### src/rtl/rom_ram_scramble_ctrl.sv
// rom_ram_scramble_ctrl: copies the whole ROM image into RAM, bit-scrambling
// each byte, while driving the ROM/RAM chip-select, enable and address pins.
// Optional read-back verify pass is enabled by defining SCRAMBLE_VERIFY_EN.
module rom_ram_scramble_ctrl #(
  parameter int WIDTH = 8,
  parameter int DEPTH = 5
) (
  input  logic             CLK,
  input  logic             RST_N,
  input  logic             START,
  input  logic             ABORT,
  output logic             BUSY,
  output logic             DONE,
  output logic [DEPTH:0]   ERR_CNT,
  output logic [DEPTH-1:0] ROM_ADDR,
  output logic             ROM_CS,
  output logic             ROM_OE,
  input  logic [WIDTH-1:0] ROM_DATA,
  output logic [DEPTH-1:0] RAM_ADDR,
  output logic             RAM_CS,
  output logic             RAM_OE,
  output logic             RAM_WE,
  output logic [WIDTH-1:0] RAM_WDATA,
  output logic             RAM_WDATA_OE,
  input  logic [WIDTH-1:0] RAM_RDATA
);

  // The bit permutation below only makes sense for byte-wide data.
  if (WIDTH != 8) begin : g_bad_width
    $error("rom_ram_scramble_ctrl: WIDTH must be 8");
  end

  localparam logic [DEPTH:0] LAST_WORD = (DEPTH+1)'(2**DEPTH - 1);

`ifdef SCRAMBLE_VERIFY_EN
  localparam logic [DEPTH:0] ERR_MAX = (DEPTH+1)'(2**DEPTH);

  typedef enum logic [3:0] {
    S_IDLE, S_ROM_RD, S_LATCH, S_RAM_WR, S_NEXT,
    S_VFY_RD, S_VFY_CMP, S_VFY_NEXT, S_DONE
  } state_t;
`else
  typedef enum logic [3:0] {
    S_IDLE, S_ROM_RD, S_LATCH, S_RAM_WR, S_NEXT, S_DONE
  } state_t;
`endif

  // Byte scramble: interleaves the low and high nibbles, high nibble reversed.
  function automatic logic [WIDTH-1:0] scramble(input logic [WIDTH-1:0] d);
    return {d[0], d[7], d[1], d[6], d[2], d[5], d[3], d[4]};
  endfunction

  state_t           state_q, state_d;
  logic [DEPTH:0]   cnt_q, cnt_d;
  logic [WIDTH-1:0] wdata_q, wdata_d;
  logic [DEPTH:0]   err_q, err_d;

  // Next-state, word counter, write-data latch and error counter.
  always_comb begin
    state_d = state_q;
    cnt_d   = cnt_q;
    wdata_d = wdata_q;
    err_d   = err_q;
    case (state_q)
      S_IDLE, S_DONE: begin
        if (START) begin
          cnt_d   = '0;
          err_d   = '0;
          state_d = S_ROM_RD;
        end
      end
      S_ROM_RD: state_d = S_LATCH;
      S_LATCH: begin
        wdata_d = scramble(ROM_DATA);
        state_d = S_RAM_WR;
      end
      S_RAM_WR: state_d = S_NEXT;
      S_NEXT: begin
        if (cnt_q == LAST_WORD) begin
          cnt_d = '0;
`ifdef SCRAMBLE_VERIFY_EN
          state_d = S_VFY_RD;
`else
          state_d = S_DONE;
`endif
        end else begin
          cnt_d   = cnt_q + 1'b1;
          state_d = S_ROM_RD;
        end
      end
`ifdef SCRAMBLE_VERIFY_EN
      S_VFY_RD: state_d = S_VFY_CMP;
      S_VFY_CMP: begin
        if ((RAM_RDATA != scramble(ROM_DATA)) && (err_q != ERR_MAX))
          err_d = err_q + 1'b1;
        state_d = S_VFY_NEXT;
      end
      S_VFY_NEXT: begin
        if (cnt_q == LAST_WORD) begin
          cnt_d   = '0;
          state_d = S_DONE;
        end else begin
          cnt_d   = cnt_q + 1'b1;
          state_d = S_VFY_RD;
        end
      end
`endif
      default: state_d = S_IDLE;
    endcase
    // Abort wins over every transition; counters and error count are frozen.
    if (ABORT) begin
      state_d = S_IDLE;
      cnt_d   = cnt_q;
      err_d   = err_q;
    end
  end

  // State and datapath registers with asynchronous reset.
  always_ff @(posedge CLK or negedge RST_N) begin
    if (!RST_N) begin
      state_q <= S_IDLE;
      cnt_q   <= '0;
      wdata_q <= '0;
      err_q   <= '0;
    end else begin
      state_q <= state_d;
      cnt_q   <= cnt_d;
      wdata_q <= wdata_d;
      err_q   <= err_d;
    end
  end

  // Pin strobes decoded from the current state; ROM stays enabled through
  // LATCH (and both memories through VFY_CMP) since read data is combinational.
  always_comb begin
    ROM_CS       = 1'b1;
    ROM_OE       = 1'b0;
    ROM_ADDR     = '0;
    RAM_CS       = 1'b1;
    RAM_OE       = 1'b0;
    RAM_WE       = 1'b0;
    RAM_WDATA_OE = 1'b0;
    RAM_ADDR     = '0;
    BUSY         = 1'b1;
    DONE         = 1'b0;
    case (state_q)
      S_IDLE: BUSY = 1'b0;
      S_ROM_RD, S_LATCH: begin
        ROM_CS   = 1'b0;
        ROM_OE   = 1'b1;
        ROM_ADDR = cnt_q[DEPTH-1:0];
      end
      S_RAM_WR: begin
        RAM_CS       = 1'b0;
        RAM_WE       = 1'b1;
        RAM_WDATA_OE = 1'b1;
        RAM_ADDR     = cnt_q[DEPTH-1:0];
      end
`ifdef SCRAMBLE_VERIFY_EN
      S_VFY_RD, S_VFY_CMP: begin
        ROM_CS   = 1'b0;
        ROM_OE   = 1'b1;
        ROM_ADDR = cnt_q[DEPTH-1:0];
        RAM_CS   = 1'b0;
        RAM_OE   = 1'b1;
        RAM_ADDR = cnt_q[DEPTH-1:0];
      end
`endif
      S_DONE: begin
        BUSY = 1'b0;
        DONE = 1'b1;
      end
      default: ;
    endcase
  end

  assign RAM_WDATA = wdata_q;

`ifdef SCRAMBLE_VERIFY_EN
  assign ERR_CNT = err_q;
`else
  // Without the verify pass there is nothing to count and no read-back.
  logic unused_rdata;
  assign unused_rdata = ^{RAM_RDATA, err_q};
  assign ERR_CNT      = '0;
`endif

endmodule

### config.mk
export PLATFORM = asap7
export DESIGN_NAME = rom_ram_scramble_ctrl
export DESIGN_NICKNAME = d
export VERILOG_FILES = /design/src/rtl/rom_ram_scramble_ctrl.sv
export SDC_FILE = /design/constraint.sdc
export NUM_CORES = 1
export LEC_CHECK = 0
export ABC_AREA = 1
export BUFFER_PORTS_ARGS = -buffer_cell BUFx2_ASAP7_75t_R
export CORE_ASPECT_RATIO = 0.9
export CORE_MARGIN = 1
export CORE_UTILIZATION = 33
export CORNER = TC
export CTS_CLUSTER_SIZE = 30
export DETAILED_ROUTE_END_ITERATION = 7
export GPL_ROUTABILITY_DRIVEN = 1
export HOLD_SLACK_MARGIN = 6.0
export SLEW_MARGIN = 10
export SYNTH_ARGS = -nofsm -noshare
export SYNTH_HDL_FRONTEND = slang
export SYNTH_SLANG_ARGS = --single-unit
### constraint.sdc
# times in ps, capacitances in fF
create_clock -name CLK -period 340 [get_ports CLK]
set_input_delay 51 -clock CLK [delete_from_list [all_inputs] [get_ports CLK]]
set_output_delay 51 -clock CLK [all_outputs]
set_load 10 [all_outputs]
* Word-level counts from Yosys, hierarchy flattened
Index checks and enable logic that the tools add are counted.
** Word-level totals
- Flip-flop bits (word level) :: 18
- Logic and storage cells :: 33
- Bits of input ports :: 20
- Output and inout port bits :: 32
** Operators by class
- Add/subtract/negate cells :: 1
- Reductions and logical operators :: 5
- Muxes and demuxes :: 15
- Bitwise operators :: 1
- Equality and inequality tests :: 8
** Operator list (number)
- $pmux 4 s5 :: 1
- $mux 6 :: 2
- $pmux 6 s2 :: 1
- $mux 5 :: 2
- $eq 4x2->1 const B :: 2
- $eq 4x3->1 const B :: 2
- $mux 4 :: 2
- $add 6x1->6 const B :: 1
- $eq 6x5->1 const B :: 1
- $mux 1 :: 6
- $eq 4x1->1 const B :: 1
- $logic_not 4->1 :: 1
- $reduce_or 2->1 :: 2
- $mux 3 :: 1
- $ne 3x1->1 const B :: 1
- $reduce_and 3->1 :: 1
- $ne 2x1->1 const B :: 1
- $reduce_bool 2->1 :: 1
- $not 1->1 :: 1

* Longest topological paths before layout
Gate-level depths: netlist of run 1.
- Depth in word-level cells :: 4
- Depth in mapped cells :: 7
- Gate-level depth less buffers :: 6

* Least setup slack after synthesis of run 1
No wires, ideal clock.
- Kind :: register to output
- From :: register state_q[0]
- To :: output ROM_ADDR[0]
- Required time :: 289.0 ps
- Path buffers :: 2
- Arrival :: 244.9 ps
- Path slack :: 44.1 ps
- Cell stages (with the launch flop) :: 7
- Cells stage by stage :: DFFASRHQNx1 -> INVx2 -> OR3x1 -> BUFx3 -> OA21x2 -> BUFx6f -> NOR2x2
** On the way
- Word-level cells in the longest chain between the ends :: 3
- Elaborated cells on any way between the ends :: 4
- Those cells by class :: eq/ne (2); mux (1); reduce/logical (1)
** Ends and longest elaborated chain
- start, declared :: line 53 : state_t state_q, state_d;
- start signal, assigned :: line 126 : state_q <= state_d;
- $eq 4x1->1 / $eq 4x2->1 (equally long branches) :: line 146 : case (state_q)
- $reduce_or 2->1 (*) :: line 146
- $mux 5 (*) :: line 146
- end, declared :: line 15 : output logic [DEPTH-1:0] ROM_ADDR,
Every way passes the cells marked *; elsewhere a longest branch is shown, timed or not.

* Worst setup path after layout of run 1
- From :: register state_q[0]
- To :: output ROM_ADDR[2]
Same word-level chain as after synthesis.

==> results of run 1 <==
-- power groups by stage --
stage	clock network (mW)	registers, mW	logic, mW
after floorplan	0	0.0843	0.126
after global placement	0	0.0859	0.149
after detailed placement	0	0.0858	0.150
after CTS	0.0332	0.0839	0.153
after global routing	0.0352	0.0848	0.158
final	0.0328	0.0838	0.154
-- registers in the layout (all words and copies together) (netlist names) --
signal,count
RAM_WDATA,8
cnt_q,6
state_q,3
-- what timing repair did --
action	CTS	global route
setup endpoints to repair	7	7
endpoints found under the hold margin	1	0
gates resized for setup	0	7
hold buffers	1	0
setup buffers	3	1
-- per-layer routing --
layer	vias to the layer above	track usage, %
M5	0	1.487
M2	686	10.25
M4	19	3.274
M6	0	0
M7	-	0
M1	498	-
M3	74	10.29
-- cells in the final DEF (no fill, tap or decap), types with 2 or more instances in the layout --
| cell type | synthesis | layout |
|---|---|---|
| BUFx2 | 10 | 33 |
| INVx1 | 21 | 21 |
| NAND2x1 | 21 | 21 |
| DFFASRHQNx1 | 17 | 17 |
| TIEHIx1 | 1 | 17 |
| BUFx3 | 1 | 14 |
| OAI21x1 | 11 | 11 |
| OA21x2 | 9 | 9 |
| NOR2x1 | 7 | 7 |
| AND3x1 | 7 | 7 |
| TIELOx1 | 1 | 7 |
| NOR2x2 | 6 | 6 |
| AOI21x1 | 6 | 6 |
| INVx4 | 1 | 2 |
| INVx2 | 2 | 2 |
| NAND3x1 | 2 | 2 |
| AO21x1 | 2 | 2 |
-- area by class of cell --
cell class	count	area share, %
Tap cell	48	6.358
Clock buffer	3	0.9934
Timing Repair Buffer	44	15.50
Tie cell	24	4.768
Clock inverter	1	0.3974
Sequential cell	17	29.27
Inverter	24	5.099
Multi-Input combinational cell	78	37.62
-- cell families after synthesis --
| kind of cell | count (synthesis) | share of synthesized area [%] |
|---|---|---|
| AND/OR/NAND/NOR | 48 | 28.62 |
| buffers and inverters | 37 | 12.94 |
| AO/OA/AOI/OAI | 29 | 19.11 |
| XOR/XNOR | 1 | 0.9426 |
| other | 2 | 0.5141 |
| flip-flops | 17 | 37.87 |
-- through the flow --
stage                     hold WS (ps)  cells  util, %  power, mW
final                            16.58    239    45.26     0.2702
after global routing             14.88    239    45.26     0.2781
after CTS                        15.54    238    44.87     0.2698
after detailed placement         58.01    230    43.56     0.2362
after global placement           58.07    230    43.56     0.2352
after floorplan                  29.84    156        -     0.2102
-- worst max-delay path: cells and delay by family, from the launching register on --
| kind | cells | cell delay (ps) |
|---|---|---|
| AO/OA/AOI/OAI | 1 | 50 |
| buffers and inverters | 2 | 55 |
| flip-flops | 1 | 81 |
| AND/OR/NAND/NOR | 2 | 40 |
-- final timing paths --
path	start	to	slack, ps	cells past startpoint
max in group asynchronous	RST_N	RAM_WDATA[4]$_DFFE_PN0P_	296	2
worst max-delay path	state_q[0]$_DFFE_PN0P_	ROM_ADDR[2]	11	5
worst min register to register	cnt_q[5]$_DFFE_PN0P_	cnt_q[5]$_DFFE_PN0P_	56	1
worst min-delay path	ABORT	state_q[1]$_DFFE_PN0P_	17	2
min in group asynchronous	RST_N	state_q[2]$_DFFE_PN0P_	19	2
worst max register to register	state_q[0]$_DFFE_PN0P_	cnt_q[2]$_DFFE_PN0P_	88	5
==> results_dict.tcl, run 1 <==
set metrics [dict create \
    outcome "finished, final reports clean" \
    max_freq_mhz 3039 \
    synth.top_cell.area_share_pct 37.87 \
    drc 0 \
    yosysWarningCount 1 \
    skew_ps 4.758 \
    clock_latency_ps 48 \
    syn_area_um2 17.02 \
    cts_buffer_depth 2 \
    setup_slack_ps 10.97 \
    netlist_top_cells_count "INVx1 (21), NAND2x1 (21), DFFASRHQNx1 (17)" \
    clock_sinks 17 \
    vias 1277 \
    initial_core_util_pct 34.98 \
    ant_nets 0 \
    vdd_drop_max_mv 2.003 \
    critPathKind "reg2out" \
    antenna_cells 0 \
    clkTransAtPathRegs_ps 37 \
    power_density_mw_per_mm2 12270 \
    ys.flop_type "DFFASRHQNx1" \
    gp_congestion 0.5149 \
    cp.required_ps 289 \
    multi_input_area_um2 8.281 \
    avgRoutedWirePerCell_um 1.414 \
    ys_async_sr_fraction_pct 100.0 \
    place_area_um2 21.18 \
    post-route-min-period_ps 329.0 \
    num-fill-cells 303 \
    rows 24 \
    overflow 0 \
    finalInstanceArea_um2 22.02 \
    slew_headroom_pct 58.72 \
    worst_ep_arrival_time_ps 278 \
    die_h_um 8.811 \
    p_int_uw 127.0 \
    worst_pin_slew_ps 132.1 \
    grt_pass1_wl_um 555 \
    cpMaxStageDelayCell "DFFASRHQNx1" \
    top_layer "M5" \
    ys_types 26 \
    path_cells "INVx2 > OR3x1 > OA21x2 > NOR2x2 > BUFx3" \
    floorplan.core_area_um2 48.64 \
    vias_per_cell 5.343 \
    cpPeakStageDelay_ps 81 \
    clkPwrFrac_pct 12.2 \
    cts_tree "built" \
    h-tree-depth 1 \
    power_frac_seq_pct 31.0 \
    cts_buffers 3 \
    first_pass_iters 2 \
    power_leakage_nw 15.73 \
    timing.setup.tns_ps 0 \
    max_cap_violations 0 \
    wl_m2_um 120 \
    io_pins 52 \
    detail_route.wirelength_um 338 \
    place.port_buffers 36 \
    ys_seq_area_share_pct 37.87 \
    dr_wl_m3_um 161 \
    final_max_slew_viol_count 0 \
    comb_power_share_pct 56.8 \
    critPathLaunchType "register" \
    die_w_um 9.568 \
    synth_area_leader_cell "DFFASRHQNx1" \
    fin_crit_sh_pct 96.77 \
    place_hpwl_um 266.1 \
    synth_area_leaders "DFFASRHQNx1 (38%), NAND2x1 (11%), OAI21x1 (7.5%), INVx1 (5.4%), OA21x2 (5.4%)" \
    worstSetupEndpointType "primary output" \
    syn_to_final_growth_pct 29.39 \
    swShare_pct 53.00 \
    synthCells 134 \
    grtUsageTotal_pct 5.177 \
    drt_iter0_markers 9 \
    root_buffer "BUFx2" \
    final_net_count 212 \
    p_switching_uw 143.2 \
    finalHoldViolCount 0 \
    setup_viol 0 \
    dieArea_um2 84.30 \
    grt_pass1_vias 1310 \
    grt_setup_unrepaired "false" \
    final_layout_size_suffix_gt1_share_pct 35.60 \
    synth.ff_latch_count 17 \
    crit_path_max_fanout 8 \
    post-place-ws_ps 43.49 \
    dr_wl_m4_um 40 \
    grt_max_degree 18 \
    register_area_um2 6.444 \
    syn-mean-instance-area_um2 0.1270 \
    holdCritPathClass "in2reg" \
]
(Power assumes the default switching activity.)
==> inputs of run 2 (changes only) <==
Clock period 340 ps to 410 ps, I/O delays scaled along.
==> run 2 against run 1 <==
Register-to-register slack better by 63 ps. Highest routed layer unchanged. Die area unchanged. Core utilization is 1.5 points lower. Hold slack better by 2.3 ps. Routed wire length is 0.30% lower. Final area fell by 3.2%. Sequential power decreased by 16%. Total power down 19%. Via count shrank 2.7%. Critical endpoint unchanged. First-iteration DRC count increased by 44%. Sequential cell count stayed put.
==> results_dict.tcl, run 2 (same netlist as run 1, synthesis figures left out) <==
set metrics [dict create \
    outcome "finished, final reports clean" \
    die_w_um 9.568 \
    grtUsageTotal_pct 5.126 \
    worst_ep_arrival_time_ps 315 \
    cts_buffers 3 \
    skew_ps 3.568 \
    vias 1242 \
    finalHoldViolCount 0 \
    floorplan.core_area_um2 48.64 \
    dieArea_um2 84.30 \
    cts_tree "built" \
    worstSetupEndpointType "primary output" \
    cts_buffer_depth 2 \
    cp.required_ps 349 \
    clock_latency_ps 45 \
    p_total_uw 218.9 \
    final_layout_size_suffix_gt1_share_pct 33.15 \
    post-route-min-period_ps 376.9 \
    first_pass_iters 2 \
    h-tree-depth 1 \
    avgRoutedWirePerCell_um 1.453 \
    grt_setup_unrepaired "false" \
    fin_hold_ws_ps 18.89 \
    mostFrequentLayoutCells "BUFx2 (40), INVx1 (21), NAND2x1 (21)" \
    fin_crit_sh_pct 91.93 \
    grt_pass1_wl_um 547 \
    critPathLaunch "state_q[2]$_DFFE_PN0P_" \
    cts_setup_buffers 0 \
    critPathLaunchType "register" \
    place.port_buffers 36 \
    drt_iter0_markers 13 \
    clock_sinks 17 \
    power_density_mw_per_mm2 10280 \
    num-fill-cells 274 \
    ant_nets 0 \
    timing.setup.tns_ps 0 \
    worst-path-stages 6 \
    die_h_um 8.811 \
    cpMaxStageDelayCell "DFFASRHQNx1" \
    slew_headroom_pct 58.20 \
    critPathKind "reg2out" \
    crit_path_max_fanout 8 \
    gp_congestion 0.5196 \
    holdCritPathClass "in2async" \
    detail_route.wirelength_um 337 \
    ctsResizeCount 0 \
    overflow 0 \
    path_buf_inv 3 \
    power_leakage_nw 14.37 \
    max_freq_mhz 2653 \
    io_pins 52 \
    grt_pass1_vias 1247 \
    largest_reg_flops 8 \
    cpPeakStageDelay_ps 85 \
    final_max_slew_viol_count 0 \
    path_cells "INVx4 > NOR2x1 > INVx1 > OA21x2 > NOR2x2 > BUFx2" \
    ff2ff_path_depth 5 \
    final_net_count 205 \
    syn_to_final_growth_pct 25.19 \
    hold_buffers 0 \
    vdd_drop_max_mv 1.593 \
    antenna_cells 0 \
    rrSetupSlack_ps 150 \
    place_hpwl_um 272.1 \
    setup_viol 0 \
    worst_pin_slew_ps 133.8 \
    initial_core_util_pct 34.98 \
    root_buffer "BUFx2" \
    clkTransAtPathRegs_ps 31 \
    setup.worst_path.end "ROM_ADDR[2]" \
    rows 24 \
    max_cap_violations 0 \
    grt_max_degree 18 \
    rr_startpoint "state_q[2]$_DFFE_PN0P_" \
    cp_top_family "flip-flops" \
    drc 0 \
    mostFrequentLayoutCell "BUFx2" \
    vias_per_cell 5.353 \
    r2r_end "cnt_q[2]$_DFFE_PN0P_" \
]
==> run 2: changes by cell type in the layout (fill, tap and decap cells not counted) <==
cell,previous run,this run
BUFx3,14,1
INVx4,2,1
BUFx2,33,40
==> run 2: layout make-up <==
cell class / count / area, um^2 / area share, %
Clock buffer: 4 / 0.2916 / 1.369
Inverter: 24 / 1.123 / 5.270
Multi-Input combinational cell: 78 / 8.281 / 38.88
Sequential cell: 17 / 6.444 / 30.25
Tap cell: 48 / 1.400 / 6.571
Tie cell: 24 / 1.050 / 4.928
Timing Repair Buffer: 37 / 2.712 / 12.73
==> run 2: worst min path at each step <==
| stage | from | to | slack (ps) | cells after the start |
|---|---|---|---|---|
| 2_1_floorplan | RST_N | RAM_WDATA[0]$_DFFE_PN0P_ | 40 | 0 |
| 3_3_place_gp | cnt_q[5]$_DFFE_PN0P_ | cnt_q[5]$_DFFE_PN0P_ | 58 | 1 |
| 3_5_place_dp | cnt_q[5]$_DFFE_PN0P_ | cnt_q[5]$_DFFE_PN0P_ | 58 | 1 |
| 4_1_cts | RST_N | cnt_q[2]$_DFFE_PN0P_ | 19 | 1 |
| 5_1_grt | RST_N | cnt_q[2]$_DFFE_PN0P_ | 18 | 1 |
| 6_report | RST_N | cnt_q[2]$_DFFE_PN0P_ | 19 | 1 |
==> run 2: report_power, final <==
group	total, mW	switching [mW]	internal (mW)	leakage, nW
logic	0.123	0.0876	0.0354	11.3
registers	0.0703	0.0122	0.0580	2.81
clock network	0.0257	0.0157	0.00997	0.273
==> run 2: per-stage QoR <==
| stage | cells | cell area (um^2) | worst slack (ps) | utilization, % |
|---|---|---|---|---|
| after CTS | 232 | 21.30 | 31.86 | 43.80 |
| after detailed placement | 228 | 21.01 | 87.72 | 43.20 |
| after global routing | 232 | 21.30 | 21.64 | 43.80 |
| after floorplan | 156 | 17.98 | 103.6 | - |
| after global placement | 228 | 21.01 | 90.59 | 43.20 |
| final | 232 | 21.30 | 33.08 | 43.80 |
==> run 2: routing by layer <==
| layer | global-route usage, % | vias up | wire length (um) |
|---|---|---|---|
| M1 | - | 484 | - |
| M2 | 10.52 | 659 | 123 |
| M3 | 9.947 | 77 | 156 |
| M4 | 2.530 | 22 | 38 |
| M5 | 2.103 | 0 | 18 |
| M6 | 0 | 0 | 0 |
| M7 | 0 | - | 0 |
